File: src/rtl/ahb_lite_traffic_gen.sv
// AHB-Lite soak master: writes a selectable pattern across an address window,
// reads it back, and reports mismatches and bus errors for each pass.
module ahb_lite_traffic_gen #(
    parameter int                ADDR_W    = 32,
    parameter int                DATA_W    = 32,
    parameter int                NUM_BEATS = 256,
    parameter logic [ADDR_W-1:0] BASE_ADDR = '0,
    parameter logic [31:0]       SEED      = 32'hACE1,
    parameter int                CNT_W     = 16
) (
    input  logic              HCLK,
    input  logic              HRESET,
    input  logic              start,
    input  logic [1:0]        mode,
    output logic [ADDR_W-1:0] HADDR,
    output logic [1:0]        HTRANS,
    output logic              HWRITE,
    output logic [2:0]        HSIZE,
    output logic [2:0]        HBURST,
    output logic [3:0]        HPROT,
    output logic              HMASTLOCK,
    output logic [DATA_W-1:0] HWDATA,
    input  logic [DATA_W-1:0] HRDATA,
    input  logic              HREADY,
    input  logic              HRESP,
    output logic              busy,
    output logic              done,
    output logic              pass,
    output logic [CNT_W-1:0]  err_count,
    output logic [ADDR_W-1:0] first_err_addr,
    output logic              bus_err
);

    localparam int BYTES  = DATA_W / 8;
    localparam int SIZE_V = $clog2(BYTES);
    localparam int KW     = $clog2(NUM_BEATS + 1);
    localparam logic [KW-1:0] LAST_K = KW'(NUM_BEATS - 1);
    localparam logic [31:0]   TAPS   = 32'h8020_0003;

    typedef enum logic [2:0] {
        S_IDLE,
        S_WA,
        S_WD,
        S_RA,
        S_RD,
        S_DONE
    } state_t;

    state_t              state, state_nxt;
    logic [KW-1:0]       k, k_nxt;
    logic [31:0]         lfsr, lfsr_nxt;
    logic [1:0]          mode_q, mode_nxt;
    logic [CNT_W-1:0]    err_nxt;
    logic [ADDR_W-1:0]   fea_nxt;
    logic                bus_err_nxt;
    logic                pass_nxt;
    logic [ADDR_W-1:0]   addr_k;
    logic [DATA_W-1:0]   pattern;
    logic                last_beat;

    function automatic logic [31:0] lfsr_step(input logic [31:0] s);
        return (s >> 1) ^ (s[0] ? TAPS : 32'h0);
    endfunction

    assign addr_k    = BASE_ADDR + (ADDR_W'(k) << SIZE_V);
    assign last_beat = (k == LAST_K);

    always_comb begin
        pattern = '0;
        case (mode_q)
            2'd0: pattern = DATA_W'(lfsr);
            2'd1: pattern = DATA_W'(addr_k);
            2'd2: pattern = {{(DATA_W-1){1'b0}}, 1'b1} << (32'(k) % DATA_W);
            2'd3: pattern = k[0] ? '0 : '1;
            default: pattern = '0;
        endcase
    end

    always_comb begin
        state_nxt   = state;
        k_nxt       = k;
        lfsr_nxt    = lfsr;
        mode_nxt    = mode_q;
        err_nxt     = err_count;
        fea_nxt     = first_err_addr;
        bus_err_nxt = bus_err;
        pass_nxt    = pass;
        case (state)
            S_IDLE, S_DONE: begin
                if (start) begin
                    state_nxt   = S_WA;
                    k_nxt       = '0;
                    lfsr_nxt    = SEED;
                    mode_nxt    = mode;
                    err_nxt     = '0;
                    fea_nxt     = '0;
                    bus_err_nxt = 1'b0;
                    pass_nxt    = 1'b0;
                end else if (state == S_DONE) begin
                    state_nxt = S_IDLE;
                end
            end
            S_WA: begin
                if (HREADY) state_nxt = S_WD;
            end
            S_WD: begin
                if (HRESP) bus_err_nxt = 1'b1;
                if (HREADY) begin
                    if (last_beat) begin
                        state_nxt = S_RA;
                        k_nxt     = '0;
                        lfsr_nxt  = SEED;
                    end else begin
                        state_nxt = S_WA;
                        k_nxt     = k + 1'b1;
                        lfsr_nxt  = lfsr_step(lfsr);
                    end
                end
            end
            S_RA: begin
                if (HREADY) state_nxt = S_RD;
            end
            S_RD: begin
                if (HRESP) bus_err_nxt = 1'b1;
                if (HREADY) begin
                    // An errored beat carries no valid data, so it is not compared.
                    if (!HRESP && (HRDATA != pattern)) begin
                        if (err_count == '0) fea_nxt = addr_k;
                        if (err_count != '1) err_nxt = err_count + 1'b1;
                    end
                    if (last_beat) begin
                        state_nxt = S_DONE;
                        pass_nxt  = (err_nxt == '0) && !bus_err_nxt;
                    end else begin
                        state_nxt = S_RA;
                        k_nxt     = k + 1'b1;
                        lfsr_nxt  = lfsr_step(lfsr);
                    end
                end
            end
            default: state_nxt = S_IDLE;
        endcase
    end

    always_ff @(posedge HCLK) begin
        if (HRESET) begin
            state          <= S_IDLE;
            k              <= '0;
            lfsr           <= SEED;
            mode_q         <= '0;
            err_count      <= '0;
            first_err_addr <= '0;
            bus_err        <= 1'b0;
            pass           <= 1'b0;
        end else begin
            state          <= state_nxt;
            k              <= k_nxt;
            lfsr           <= lfsr_nxt;
            mode_q         <= mode_nxt;
            err_count      <= err_nxt;
            first_err_addr <= fea_nxt;
            bus_err        <= bus_err_nxt;
            pass           <= pass_nxt;
        end
    end

    assign busy      = (state == S_WA) || (state == S_WD) || (state == S_RA) || (state == S_RD);
    assign done      = (state == S_DONE);
    assign HTRANS    = ((state == S_WA) || (state == S_RA)) ? 2'b10 : 2'b00;
    assign HADDR     = busy ? addr_k : '0;
    assign HWRITE    = (state == S_WA) || (state == S_WD);
    assign HWDATA    = (state == S_WD) ? pattern : '0;
    assign HSIZE     = 3'(SIZE_V);
    assign HBURST    = 3'b000;
    assign HPROT     = 4'b0011;
    assign HMASTLOCK = 1'b0;

endmodule

File: config.mk
export PLATFORM = asap7
export DESIGN_NAME = ahb_lite_traffic_gen
export DESIGN_NICKNAME = d
export VERILOG_FILES = /design/src/rtl/ahb_lite_traffic_gen.sv
export SDC_FILE = /design/constraint.sdc
export NUM_CORES = 1
export LEC_CHECK = 0
export ABC_AREA = 1
export BUFFER_PORTS_ARGS = -buffer_cell BUFx3_ASAP7_75t_R
export CAP_MARGIN = 20
export CORE_UTILIZATION = 57
export CORNER = BC
export CTS_CLUSTER_DIAMETER = 5
export DETAILED_ROUTE_END_ITERATION = 16
export PLACE_DENSITY = 0.84
export SETUP_SLACK_MARGIN = 2.0
export SYNTH_ARGS = -nofsm -noshare
export SYNTH_HDL_FRONTEND = slang
export SYNTH_SLANG_ARGS = --single-unit
export TNS_END_PERCENT = 10
File: constraint.sdc
# times in ps, capacitances in fF
create_clock -name HCLK -period 460 [get_ports HCLK]
set_clock_uncertainty 20 [all_clocks]
set_input_delay 46 -clock HCLK [delete_from_list [all_inputs] [get_ports HCLK]]
set_output_delay 46 -clock HCLK [all_outputs]
set_load 0.5 [all_outputs]
File: asap7_excerpts/config.mk
# Some lines of asap7/config.mk
# A value set with ?= is a default, which the design's own settings replace.
export DONT_USE_CELLS          = *x1p*_ASAP7* *xp*_ASAP7*
export DONT_USE_CELLS          += SDF* ICG*
export MIN_ROUTING_LAYER       ?= M2
export MIN_CLK_ROUTING_LAYER   ?= M4
export MAX_ROUTING_LAYER       ?= M7
File: asap7_excerpts/tech.lef
# Some lines of asap7/lef/asap7_tech_1x_201209.lef
LAYER M2
  TYPE ROUTING ;
  DIRECTION HORIZONTAL ;
  WIDTH 0.018 ;
  PITCH 0.045 0.036 ;
END M2
LAYER M3
  TYPE ROUTING ;
  DIRECTION VERTICAL ;
  PITCH 0.036 ;
  WIDTH 0.018 ;
END M3
LAYER M4
  TYPE ROUTING ;
  DIRECTION HORIZONTAL ;
  PITCH 0.048 ;
  WIDTH 0.024 ;
END M4
LAYER M5
  TYPE ROUTING ;
  DIRECTION VERTICAL ;
  PITCH 0.048 ;
  WIDTH 0.024 ;
END M5
LAYER M6
  TYPE ROUTING ;
  DIRECTION HORIZONTAL ;
  PITCH 0.064 ;
  WIDTH 0.032 ;
END M6
LAYER M7
  TYPE ROUTING ;
  DIRECTION VERTICAL ;
  PITCH 0.064 ;
  WIDTH 0.032 ;
  TYPE ROUTING ;
  DIRECTION VERTICAL ;
END M7
# Some lines of asap7/lef/asap7sc7p5t_28_R_1x_220121a.lef
SITE asap7sc7p5t
  CLASS CORE ;
  SIZE 0.054 BY 0.270 ;
END asap7sc7p5t
File: asap7_excerpts/setRC.tcl
# Some lines of asap7/setRC.tcl
# kohm/um and fF/um, for estimates until the routed wires are extracted.
set_layer_rc -layer M2 -resistance 4.62311E-02 -capacitance 1.84542E-01
set_layer_rc -layer M3 -resistance 3.63251E-02 -capacitance 1.53955E-01
set_layer_rc -layer M4 -resistance 2.03083E-02 -capacitance 1.89434E-01
set_layer_rc -layer M5 -resistance 1.93005E-02 -capacitance 1.71593E-01
set_layer_rc -layer M6 -resistance 1.18619E-02 -capacitance 1.76146E-01
set_layer_rc -layer M7 -resistance 1.25311E-02 -capacitance 1.47030E-01
set_wire_rc -signal -resistance 3.23151E-02 -capacitance 1.73323E-01
set_wire_rc -clock -resistance 5.13971E-02 -capacitance 1.44549E-01
File: asap7_excerpts/cells.lib
/* Parts of the Liberty data used for synthesis and timing (excerpt, values as in the source).
   Cells: for some kinds of gate, the type with the most instances after synthesis. It also covers
   part of the worst setup path after layout. Delay tables are given for some arcs of that path, cut
   to the rows and columns near its slews and loads. The other tables are samples, cut to their
   first index points. All files have the units and conditions of the first. Everything else is left
   out. */
/* asap7/lib/NLDM/asap7sc7p5t_AO_RVT_FF_nldm_211120.lib.gz */
library (asap7sc7p5t_AO_RVT_FF_nldm_211120) {
  delay_model : table_lookup;
  capacitive_load_unit (1,ff);
  leakage_power_unit : "1pW";
  time_unit : "1ps";
  voltage_unit : "1V";
  nom_temperature : 0;
  nom_voltage : 0.77;
  operating_conditions (PVT_0P77V_0C) {
    process : 1;
    temperature : 0;
    voltage : 0.77;
  }
  lu_table_template (delay_template_7x7_x1) {
    variable_1 : input_net_transition;
    variable_2 : total_output_net_capacitance;
  }
  cell (AOI21x1_ASAP7_75t_R) {
    area : 0.11664;
    pin (Y) {
      direction : output;
      function : "(!A1 * !B) + (!A2 * !B)";
      max_capacitance : 23.04;
      timing () {
        related_pin : "A2";
        timing_sense : negative_unate;
        timing_type : combinational;
        cell_rise (delay_template_7x7_x1) {
          index_1 ("5, 10, 20, 40");
          index_2 ("0.36, 0.72");
          values ( \
            "6.61904, 7.57595", \
            "7.76555, 8.77546", \
            "9.39493, 10.5845", \
            "11.7534, 13.1869" \
          );
        }
      }
    }
    pin (A1) {
      direction : input;
      capacitance : 1.23979;
    }
    pin (A2) {
      direction : input;
      capacitance : 1.08977;
    }
    pin (B) {
      direction : input;
      capacitance : 1.24162;
    }
  }
}
/* asap7/lib/NLDM/asap7sc7p5t_INVBUF_RVT_FF_nldm_220122.lib.gz */
library (asap7sc7p5t_INVBUF_RVT_FF_nldm_211120) {
  cell (BUFx2_ASAP7_75t_R) {
    area : 0.0729;
    leakage_power () {
      value : 86.9786;
    }
    pin (Y) {
      direction : output;
      function : "A";
      max_capacitance : 92.16;
    }
    pin (A) {
      direction : input;
      capacitance : 0.577042;
    }
  }
  cell (INVx1_ASAP7_75t_R) {
    area : 0.04374;
    leakage_power () {
      value : 32.6162;
    }
    pin (Y) {
      direction : output;
      function : "!A";
      max_capacitance : 46.08;
    }
    pin (A) {
      direction : input;
      capacitance : 0.683716;
    }
  }
}
/* asap7/lib/NLDM/asap7sc7p5t_OA_RVT_FF_nldm_211120.lib.gz */
library (asap7sc7p5t_OA_RVT_FF_nldm_211120) {
  lu_table_template (delay_template_7x7_x1) {
    variable_1 : input_net_transition;
    variable_2 : total_output_net_capacitance;
  }
  cell (OAI21x1_ASAP7_75t_R) {
    area : 0.11664;
    pin (Y) {
      direction : output;
      function : "(!A1 * !A2) + (!B)";
      max_capacitance : 46.08;
      timing () {
        related_pin : "A1";
        timing_sense : negative_unate;
        timing_type : combinational;
        cell_fall (delay_template_7x7_x1) {
          index_1 ("20, 40");
          index_2 ("5.76, 11.52, 23.04, 46.08");
          values ( \
            "18.9553, 30.5535, 53.5439, 99.3023", \
            "22.4005, 34.5899, 57.5673, 103.347" \
          );
        }
      }
    }
    pin (A1) {
      direction : input;
      capacitance : 1.23921;
    }
    pin (A2) {
      direction : input;
      capacitance : 1.07892;
    }
    pin (B) {
      direction : input;
      capacitance : 1.37889;
    }
  }
}
/* asap7/lib/NLDM/asap7sc7p5t_SIMPLE_RVT_FF_nldm_211120.lib.gz */
library (asap7sc7p5t_SIMPLE_RVT_FF_nldm_250407) {
  lu_table_template (delay_template_7x7) {
    variable_1 : input_net_transition;
    variable_2 : total_output_net_capacitance;
  }
  cell (AND2x4_ASAP7_75t_R) {
    area : 0.1458;
    pin (Y) {
      direction : output;
      function : "(A * B)";
      max_capacitance : 184.32;
      timing () {
        related_pin : "A";
        timing_sense : positive_unate;
        timing_type : combinational;
        cell_fall (delay_template_7x7) {
          index_1 ("40, 80");
          index_2 ("11.52, 23.04");
          values ( \
            "30.6194, 37.6596", \
            "38.2088, 45.3328" \
          );
        }
      }
    }
    pin (A) {
      direction : input;
      capacitance : 1.12829;
    }
    pin (B) {
      direction : input;
      capacitance : 1.0873;
    }
  }
  cell (NAND2x1_ASAP7_75t_R) {
    area : 0.08748;
    cell_leakage_power : 73.0228;
    leakage_power () {
      value : 73.0228;
    }
    pin (Y) {
      direction : output;
      function : "(!A) + (!B)";
      max_capacitance : 46.08;
      timing () {
        related_pin : "A";
        timing_sense : negative_unate;
        timing_type : combinational;
        cell_rise (delay_template_7x7) {
          index_1 ("5, 10, 20, 40");
          index_2 ("0.72, 1.44");
          values ( \
            "7.75494, 9.7572", \
            "9.39398, 11.4082", \
            "12.2943, 14.6909", \
            "16.4925, 19.5726" \
          );
        }
      }
    }
    pin (A) {
      direction : input;
      capacitance : 1.07898;
    }
    pin (B) {
      direction : input;
      capacitance : 1.08055;
    }
  }
  cell (NOR2x1_ASAP7_75t_R) {
    area : 0.08748;
    cell_leakage_power : 45.8729;
    leakage_power () {
      value : 45.8729;
    }
    pin (Y) {
      direction : output;
      function : "(!A * !B)";
      max_capacitance : 46.08;
      timing () {
        related_pin : "B";
        timing_sense : negative_unate;
        timing_type : combinational;
        cell_fall (delay_template_7x7) {
          index_1 ("10, 20, 40");
          index_2 ("0.72, 1.44, 2.88, 5.76");
          values ( \
            "7.09374, 9.07232, 12.5792, 19.3799", \
            "8.81029, 11.4265, 15.6103, 22.5113", \
            "11.1162, 14.5169, 20.0074, 28.5541" \
          );
        }
      }
    }
    pin (A) {
      direction : input;
      capacitance : 1.08944;
    }
    pin (B) {
      direction : input;
      capacitance : 1.10419;
    }
  }
}
/* asap7/lib/NLDM/asap7sc7p5t_SEQ_RVT_FF_nldm_220123.lib */
library (asap7sc7p5t_SEQ_RVT_FF_nldm_220123) {
  power_lut_template (passive_power_template_7x1) {
    variable_1 : input_transition_time;
  }
  cell (DFFHQNx1_ASAP7_75t_R) {
    area : 0.2916;
    leakage_power () {
      value : 150.698;
    }
    pin (QN) {
      direction : output;
      function : "IQN";
      max_capacitance : 46.08;
    }
    pin (CLK) {
      direction : input;
      capacitance : 0.52201;
      internal_power () {
        when : "(!D * !QN)";
        fall_power (passive_power_template_7x1) {
          index_1 ("5, 10");
          values ( \
            "0.729938, 0.724046" \
          );
        }
      }
    }
    pin (D) {
      direction : input;
      capacitance : 0.62135;
    }
    ff (IQN,IQNN) {
      clocked_on : "CLK";
      next_state : "!D";
    }
  }
}
# == After elaboration in Yosys (flattened, before gate mapping) ==
# Cells that the tools add are included.
# totals
output_inout_bits,130
reg_bits,96
rom_bits,0
latchBits,0
mem_bits_rw,0
wordCells,101
in_bits,39
mem_count,0
# op_classes
n_addsub,2
eq_ne,21
n_div,0
n_bitwise,1
shifts,1
n_mul,0
n_mux,46
n_reduce_logical,22
magnitude_cmp,0
# op_table
operator,count
$mux 32,12
$pmux 32 s4,1
$mux 16,6
$pmux 32 s3,1
$pmux 32 s2,1
$mux 9,5
$logic_not 16->1,2
$ne 32x32->1,1
$pmux 16 s2,1
$shl 1x5->32 const A,1
$xor 31x32->32,1
$pmux 9 s3,1
$mux 3,7
$ne 2x2->1 const B,9
$add 16x1->16 const B,1
$ne 16x16->1 const B,1
$pmux 3 s5,1
$reduce_and 5->1,3
$mux 11,1
$add 9x1->9 const B,1
$eq 9x8->1 const B,1
$eq 3x2->1 const B,2
$eq 3x3->1 const B,2
$mux 1,5
other kinds (18),26

# == Depth between registers and ports, before layout ==
# depth
depth_word,12
depth_mapped,21
mapped_depth_nobuf,19

# == Least setup slack after synthesis ==
# No wires, ideal clock.
# synth_path
kind,reg-to-reg
from,reg mode_q[0]
to,reg first_err_addr[4]
period_less_slack_ps,355.2
slack_ps,104.8
t_arrival_ps,323.5
setup_ps,11.7
stages_incl_launch_ff,17
t_required_ps,428.3
cell_sequence,DFFHQNx1 > BUFx12f > INVx8 > NAND2x2 > OAI21x1 > BUFx6f > NOR2x2 > AOI21x1 > XNOR2x2 > NAND3x1 > NOR2x2 > NAND2x2 > OAI21x1 > OR5x1 > AND2x4 > INVx6 > OAI22x1
# synth_via
elab_chain_cells,6
word_cells_on_any_way,9
# synth_lines
element,line,source
"start, declared",52,"logic [1:0] mode_q, mode_nxt;"
"start signal, assigned",159,mode_q <= mode_nxt;
"$eq 2x2->1, or another cell as far along",70,case (mode_q)
$pmux 32 s4 *,70,
$ne 32x32->1 *,127,if (!HRESP && (HRDATA != pattern)) begin
$logic_and 1x1->1 *,127,
$ne 2x2->1 (no line) *,-,
$reduce_and 5->1 (no line) *,-,
"end signal, assigned",161,first_err_addr <= fea_nxt;
"end, declared",30,"output logic [ADDR_W-1:0] first_err_addr,"
# Every way passes the cells marked *; elsewhere a longest branch is shown, timed or not.
# A chain may end at the register's enable or synchronous reset.

# == Worst setup path after layout ==
# layout_path
from,reg mode_q[1]
to,reg pass
# layout_via
elab_chain_cells,12
word_cells_on_any_way,15
# layout_lines
element,line,source
"$eq 2x2->1, or another cell as far along",70,
$pmux 32 s4 *,70,
$ne 32x32->1 *,127,
$logic_and 1x1->1 *,127,
$mux 16 *,127,
$mux 16 *,125,if (HREADY) begin
$mux 16 *,88,case (state)
$logic_not 16->1 *,133,pass_nxt = (err_nxt == '0) && !bus_err_nxt;
$logic_and 1x1->1 *,133,
$mux 1 *,131,if (last_beat) begin
$mux 1 *,125,
$pmux 1 s2 *,88,
"end signal, assigned",163,pass <= pass_nxt;
"end, declared",28,"output logic pass,"
# Every way passes the cells marked *; elsewhere a longest branch is shown, timed or not. The select of a mux whose other input is x is not followed.

# == Cells and area after synthesis, for the excerpt's cell types ==
# synth_cell_usage
cell,count,area_um2
NAND2x1,120,10.498
NOR2x1,120,10.498
INVx1,115,5.030
BUFx2,84,6.124
DFFHQNx1,73,21.287
OAI21x1,57,6.648
AOI21x1,28,3.266
AND2x4,2,0.292
other types (36),326,38.520
all cells,925,102.162

# == Cell delays on the worst setup path of the routed design ==
# Extracted parasitics: loads include the wires, and delays are computed at the effective capacitance, not at the whole load.
# layout_launch
kind,reg-to-reg
launch_clock_arrival_ps,47.7
# layout_arcs
cell,arc,edge_in_out,input_wire_delay_ps,input_transition_ps,load_cap_fF,cell_delay_ps
DFFHQNx1,CLK->QN,rise->fall,0.0,18.2,13.44,73.1
AND2x4,A->Y,fall->fall,0.4,77.6,17.12,39.5
AOI21x1,B->Y,fall->rise,3.1,30.2,0.79,13.3
BUFx3,A->Y,rise->rise,0.1,15.4,25.00,32.0
OAI21x1,B->Y,rise->fall,7.2,61.8,2.65,21.3
NAND2x1,B->Y,fall->rise,0.1,26.8,2.58,18.0
NAND2x1,B->Y,rise->fall,0.2,22.3,2.64,13.4
NAND2x1,B->Y,fall->rise,0.2,18.1,1.17,11.3
NOR2x1,B->Y,rise->fall,0.1,15.0,1.25,9.6
NAND2x1,A->Y,fall->rise,0.1,11.0,1.26,11.2
NOR2x1,B->Y,rise->fall,0.1,13.2,2.43,12.2
NAND2x2,B->Y,fall->rise,0.3,18.4,7.09,18.0
OAI21x1,A1->Y,rise->fall,1.6,28.6,13.28,34.8
NAND2x1,B->Y,fall->rise,1.7,67.3,1.18,19.5
NAND2x1,A->Y,rise->fall,0.1,21.7,2.04,11.0
NOR2x1,B->Y,fall->rise,0.4,15.5,1.23,10.1
NAND2x1,B->Y,rise->fall,0.1,12.8,1.26,8.0
NOR2x1,B->Y,fall->rise,0.1,10.1,1.55,9.7
NAND3x1,B->Y,rise->fall,0.2,13.1,1.24,9.0
AOI21x1,A2->Y,fall->rise,0.1,11.8,0.66,8.9
# layout_path_end
t_arrival_ps,447.8
t_required_ps,478.8
slack_ps,30.9

==> run metrics <==
status=complete, no violations; ratio of cells with drive above 1 in the final layout=approximately 30%; Sw Pwr=approximately 0.95 mW; worst reg2reg path endpoint=pass; core area=approximately 180 µm²; Crit Path Class=flop to flop; M4 WL=268 µm; Tightest Pin Transition=168.0 ps; power share of the clock group=9.8%; Synth cell types=44; CTS hold repair buffers=3; Final Cycle Share=between 90% and 100%; DRT Wirelength=2265 µm; RSZ-0062 raised after global routing=false; hold path depth=3; asr flop ratio synth=0%; worst endpoint data arrival time=448 ps; area share of the largest cell type after synthesis=between 20% and 30%; number of diodes=0; fin cells=between 1000 and 1500; Hold Path Origin=start; Max IR drop VDD=approximately 5.0 mV; clock buffer count from CTS=9; via-per-instance ratio=about 6.9; clk buf depth=2; total power=around 2.0 mW; Hold Vio Cnt, Final=0; switching share of power=46.89%; PortBufs=between 100 and 150; Min-Delay Path Class=input port to flop; min Tclk post-route=roughly 430 ps; R2R Setup Slk=around 31 ps; clk sink count=73; worst path required time=479 ps; Pwr per Cell Area=17990 nW/µm²; gr ovfl total=0; CP Capture Type=flop; most instantiated cells after synthesis=120 x NAND2x1, 120 x NOR2x1, 115 x INVx1; CTS tree=done; internal power=1.079 mW; CTS-repair resized insts=0; CTS root buffer=BUFx4; Final ANT Viol Nets=0; Final GP Congestion=between 0.6 and 0.7; IO Pins=around 170; Fillers=between 1000 and 1500; worst-path maximum fanout=18; htree depth=3; post-synthesis area per instance=between 0.1 and 0.15 µm²; Sequential Power Share=20.8%; Comb pwr share=roughly 69%; Slew headroom=47.49%; fraction of the mapped netlist area in adder cells=0%; Cell Area, Synth=102.2 µm²; setup TNS=0 ps; top_reg_cell synth=DFFHQNx1; Min-Delay Endpoint=err_count[15]; drt pass-1 iters=4; count of final setup violators=0; Vias=around 7700; simple-gate share of the synthesized area=35.09%; Area contributors post-synth=DFFHQNx1 21%, NAND2x1 10%, NOR2x1 10%; maximum clock rate=~2.3 GHz; placed cell areas=around 110 µm²; # Post-CTS Setup Buffers=0; Syn Inst Count=between 900 and 1000; Final HPWL DP=between 1500 and 2000 µm; die width=roughly 15 µm; Die Area=236.8 µm²; WL/cell=roughly 2.0 µm; global-route wire length before repair=about 3500 µm; Pins Over Slew Limit=0; Synth Register Bits=73; clock latency on the worst-skew pair=49 ps; Final Cell Area=112.9 µm²; vias in the first global route=7115; clock transition at the registers of the reported paths=a little under 20 ps; compound-gate portion of the synthesized area=about a fifth; # rows=49; NumNets Final=between 1000 and 1500; FF-to-FF path depth=19; Seq/Total Area, Yosys=between 20% and 30%; Layout area overhead=10.53%; max cap viols=0; dpl cells=~1100; Pleak=around 74 nW; largest area contributor in the netlist=DFFHQNx1; largest net degree at the start of global routing=43; R2R Path Start=mode_q[1]; largest family of logic cells by synthesized area=simple AND/OR/NAND/NOR gates; WL M3=1071 µm; Syn. warnings=1; xor-xnor portion of the synthesized cell area=a little under a tenth; crit start category=flop; iteration-0 DRC count of the detailed router=between 200 and 250; DR DRC count=0; starting density of the core=just under 60%; DRT M2 WL=815 µm; Total GRT Usage=about an eighth; Die Y=around 15 µm
final cells by class:
| cell class | count | area, µm² | area share [%] |
|---|---|---|---|
| clock buffers | 12 | 1.706 | 1.511 |
| flip-flops and latches | 73 | 21.29 | 18.85 |
| clock inverters | 4 | 0.3645 | 0.3228 |
| multi-input cells | 629 | 66.92 | 59.26 |
| repair buffers | 130 | 11.49 | 10.17 |
| inverters | 124 | 5.759 | 5.100 |
| tie cells | 58 | 2.537 | 2.247 |
| well taps | 98 | 2.858 | 2.531 |
cell families (layout without fill, tap and decap cells):
group | count (synthesis) | count (layout)
AO/OA/AOI/OAI | 196 | 196
XOR/XNOR | 59 | 59
buffers and inverters | 221 | 270
flip-flops | 73 | 73
other | 2 | 58
AND/OR/NAND/NOR | 374 | 374
placed cells by master, fill, tap and decap left out, drive strengths merged:
cell type | Yosys | final
OR2 | 1 | 1
AND3 | 29 | 29
BUF | 97 | 142
OR3 | 1 | 1
NOR3 | 6 | 6
INV | 124 | 128
NAND2 | 125 | 125
XOR2 | 38 | 38
AND5 | 1 | 1
AND4 | 9 | 9
DFFHQN | 73 | 73
AO32 | 1 | 1
NAND3 | 21 | 21
OR4 | 4 | 4
AO21 | 54 | 54
TIEHI | 1 | 3
OR5 | 2 | 2
OAI21 | 57 | 57
AOI221 | 1 | 1
TIELO | 1 | 55
AO22 | 2 | 2
AOI211 | 2 | 2
XNOR2 | 21 | 21
OA211 | 26 | 26
AOI21 | 28 | 28
AND2 | 49 | 49
OA21 | 16 | 16
NOR2 | 126 | 126
OAI22 | 9 | 9
metal layers:
layer	part of all wire [%]	vias up	track usage [%]
M1	-	3023	-
M2	36	4033	27.29
M3	47	557	23.16
M4	12	128	3.173
M5	4.9	2	3.439
M6	0	0	0
M7	0	-	0
critical path, stage by stage (launching register included):
cell	delay (ps)
DFFHQNx1	73
AND2x4	40
AOI21x1	13
BUFx3	32
OAI21x1	21
NAND2x1	18
NAND2x1	13
NAND2x1	11
NOR2x1	10
NAND2x1	11
NOR2x1	12
NAND2x2	18
OAI21x1	35
NAND2x1	19
NAND2x1	11
NOR2x1	10
NAND2x1	8
NOR2x1	10
NAND3x1	9
AOI21x1	9
registers in the layout, indices dropped and copies added (netlist names):
| name | count |
|---|---|
| k | 9 |
| err_count | 16 |
| mode_q | 2 |
| lfsr | 32 |
| bus_err | 1 |
| first_err_addr | 9 |
| state | 3 |
| pass | 1 |
how the worst max path moves through the flow:
stage,startpoint,depth (start not counted),endpoint
floorplan,mode_q[0],16,first_err_addr[4]
global placement,mode_q[1],16,first_err_addr[3]
detailed placement,mode_q[1],16,first_err_addr[7]
CTS,mode_q[1],19,pass
global route,mode_q[1],19,pass
finish,mode_q[1],19,pass
power groups by stage:
stage | Clock, mW | Sequential [mW] | Combinational [mW]
3_5_place_dp | 0 | 0.433 | 1.40
2_1_floorplan | 0 | 0.413 | 1.27
4_1_cts | 0.199 | 0.423 | 1.40
5_1_grt | 0.206 | 0.426 | 1.47
6_report | 0.198 | 0.424 | 1.41
3_3_place_gp | 0 | 0.433 | 1.39
metrics by stage:
step                utilization (%)  hold slack [ps]  setup WS, ps
floorplan                         -            15.02         104.8
global route                  63.99            3.823         20.84
CTS                           63.95           0.6490         40.19
detailed placement            62.65            16.65         36.20
finish                        63.99            5.944         30.94
global placement              62.65            16.43         41.13
(Power assumes the default switching activity.)
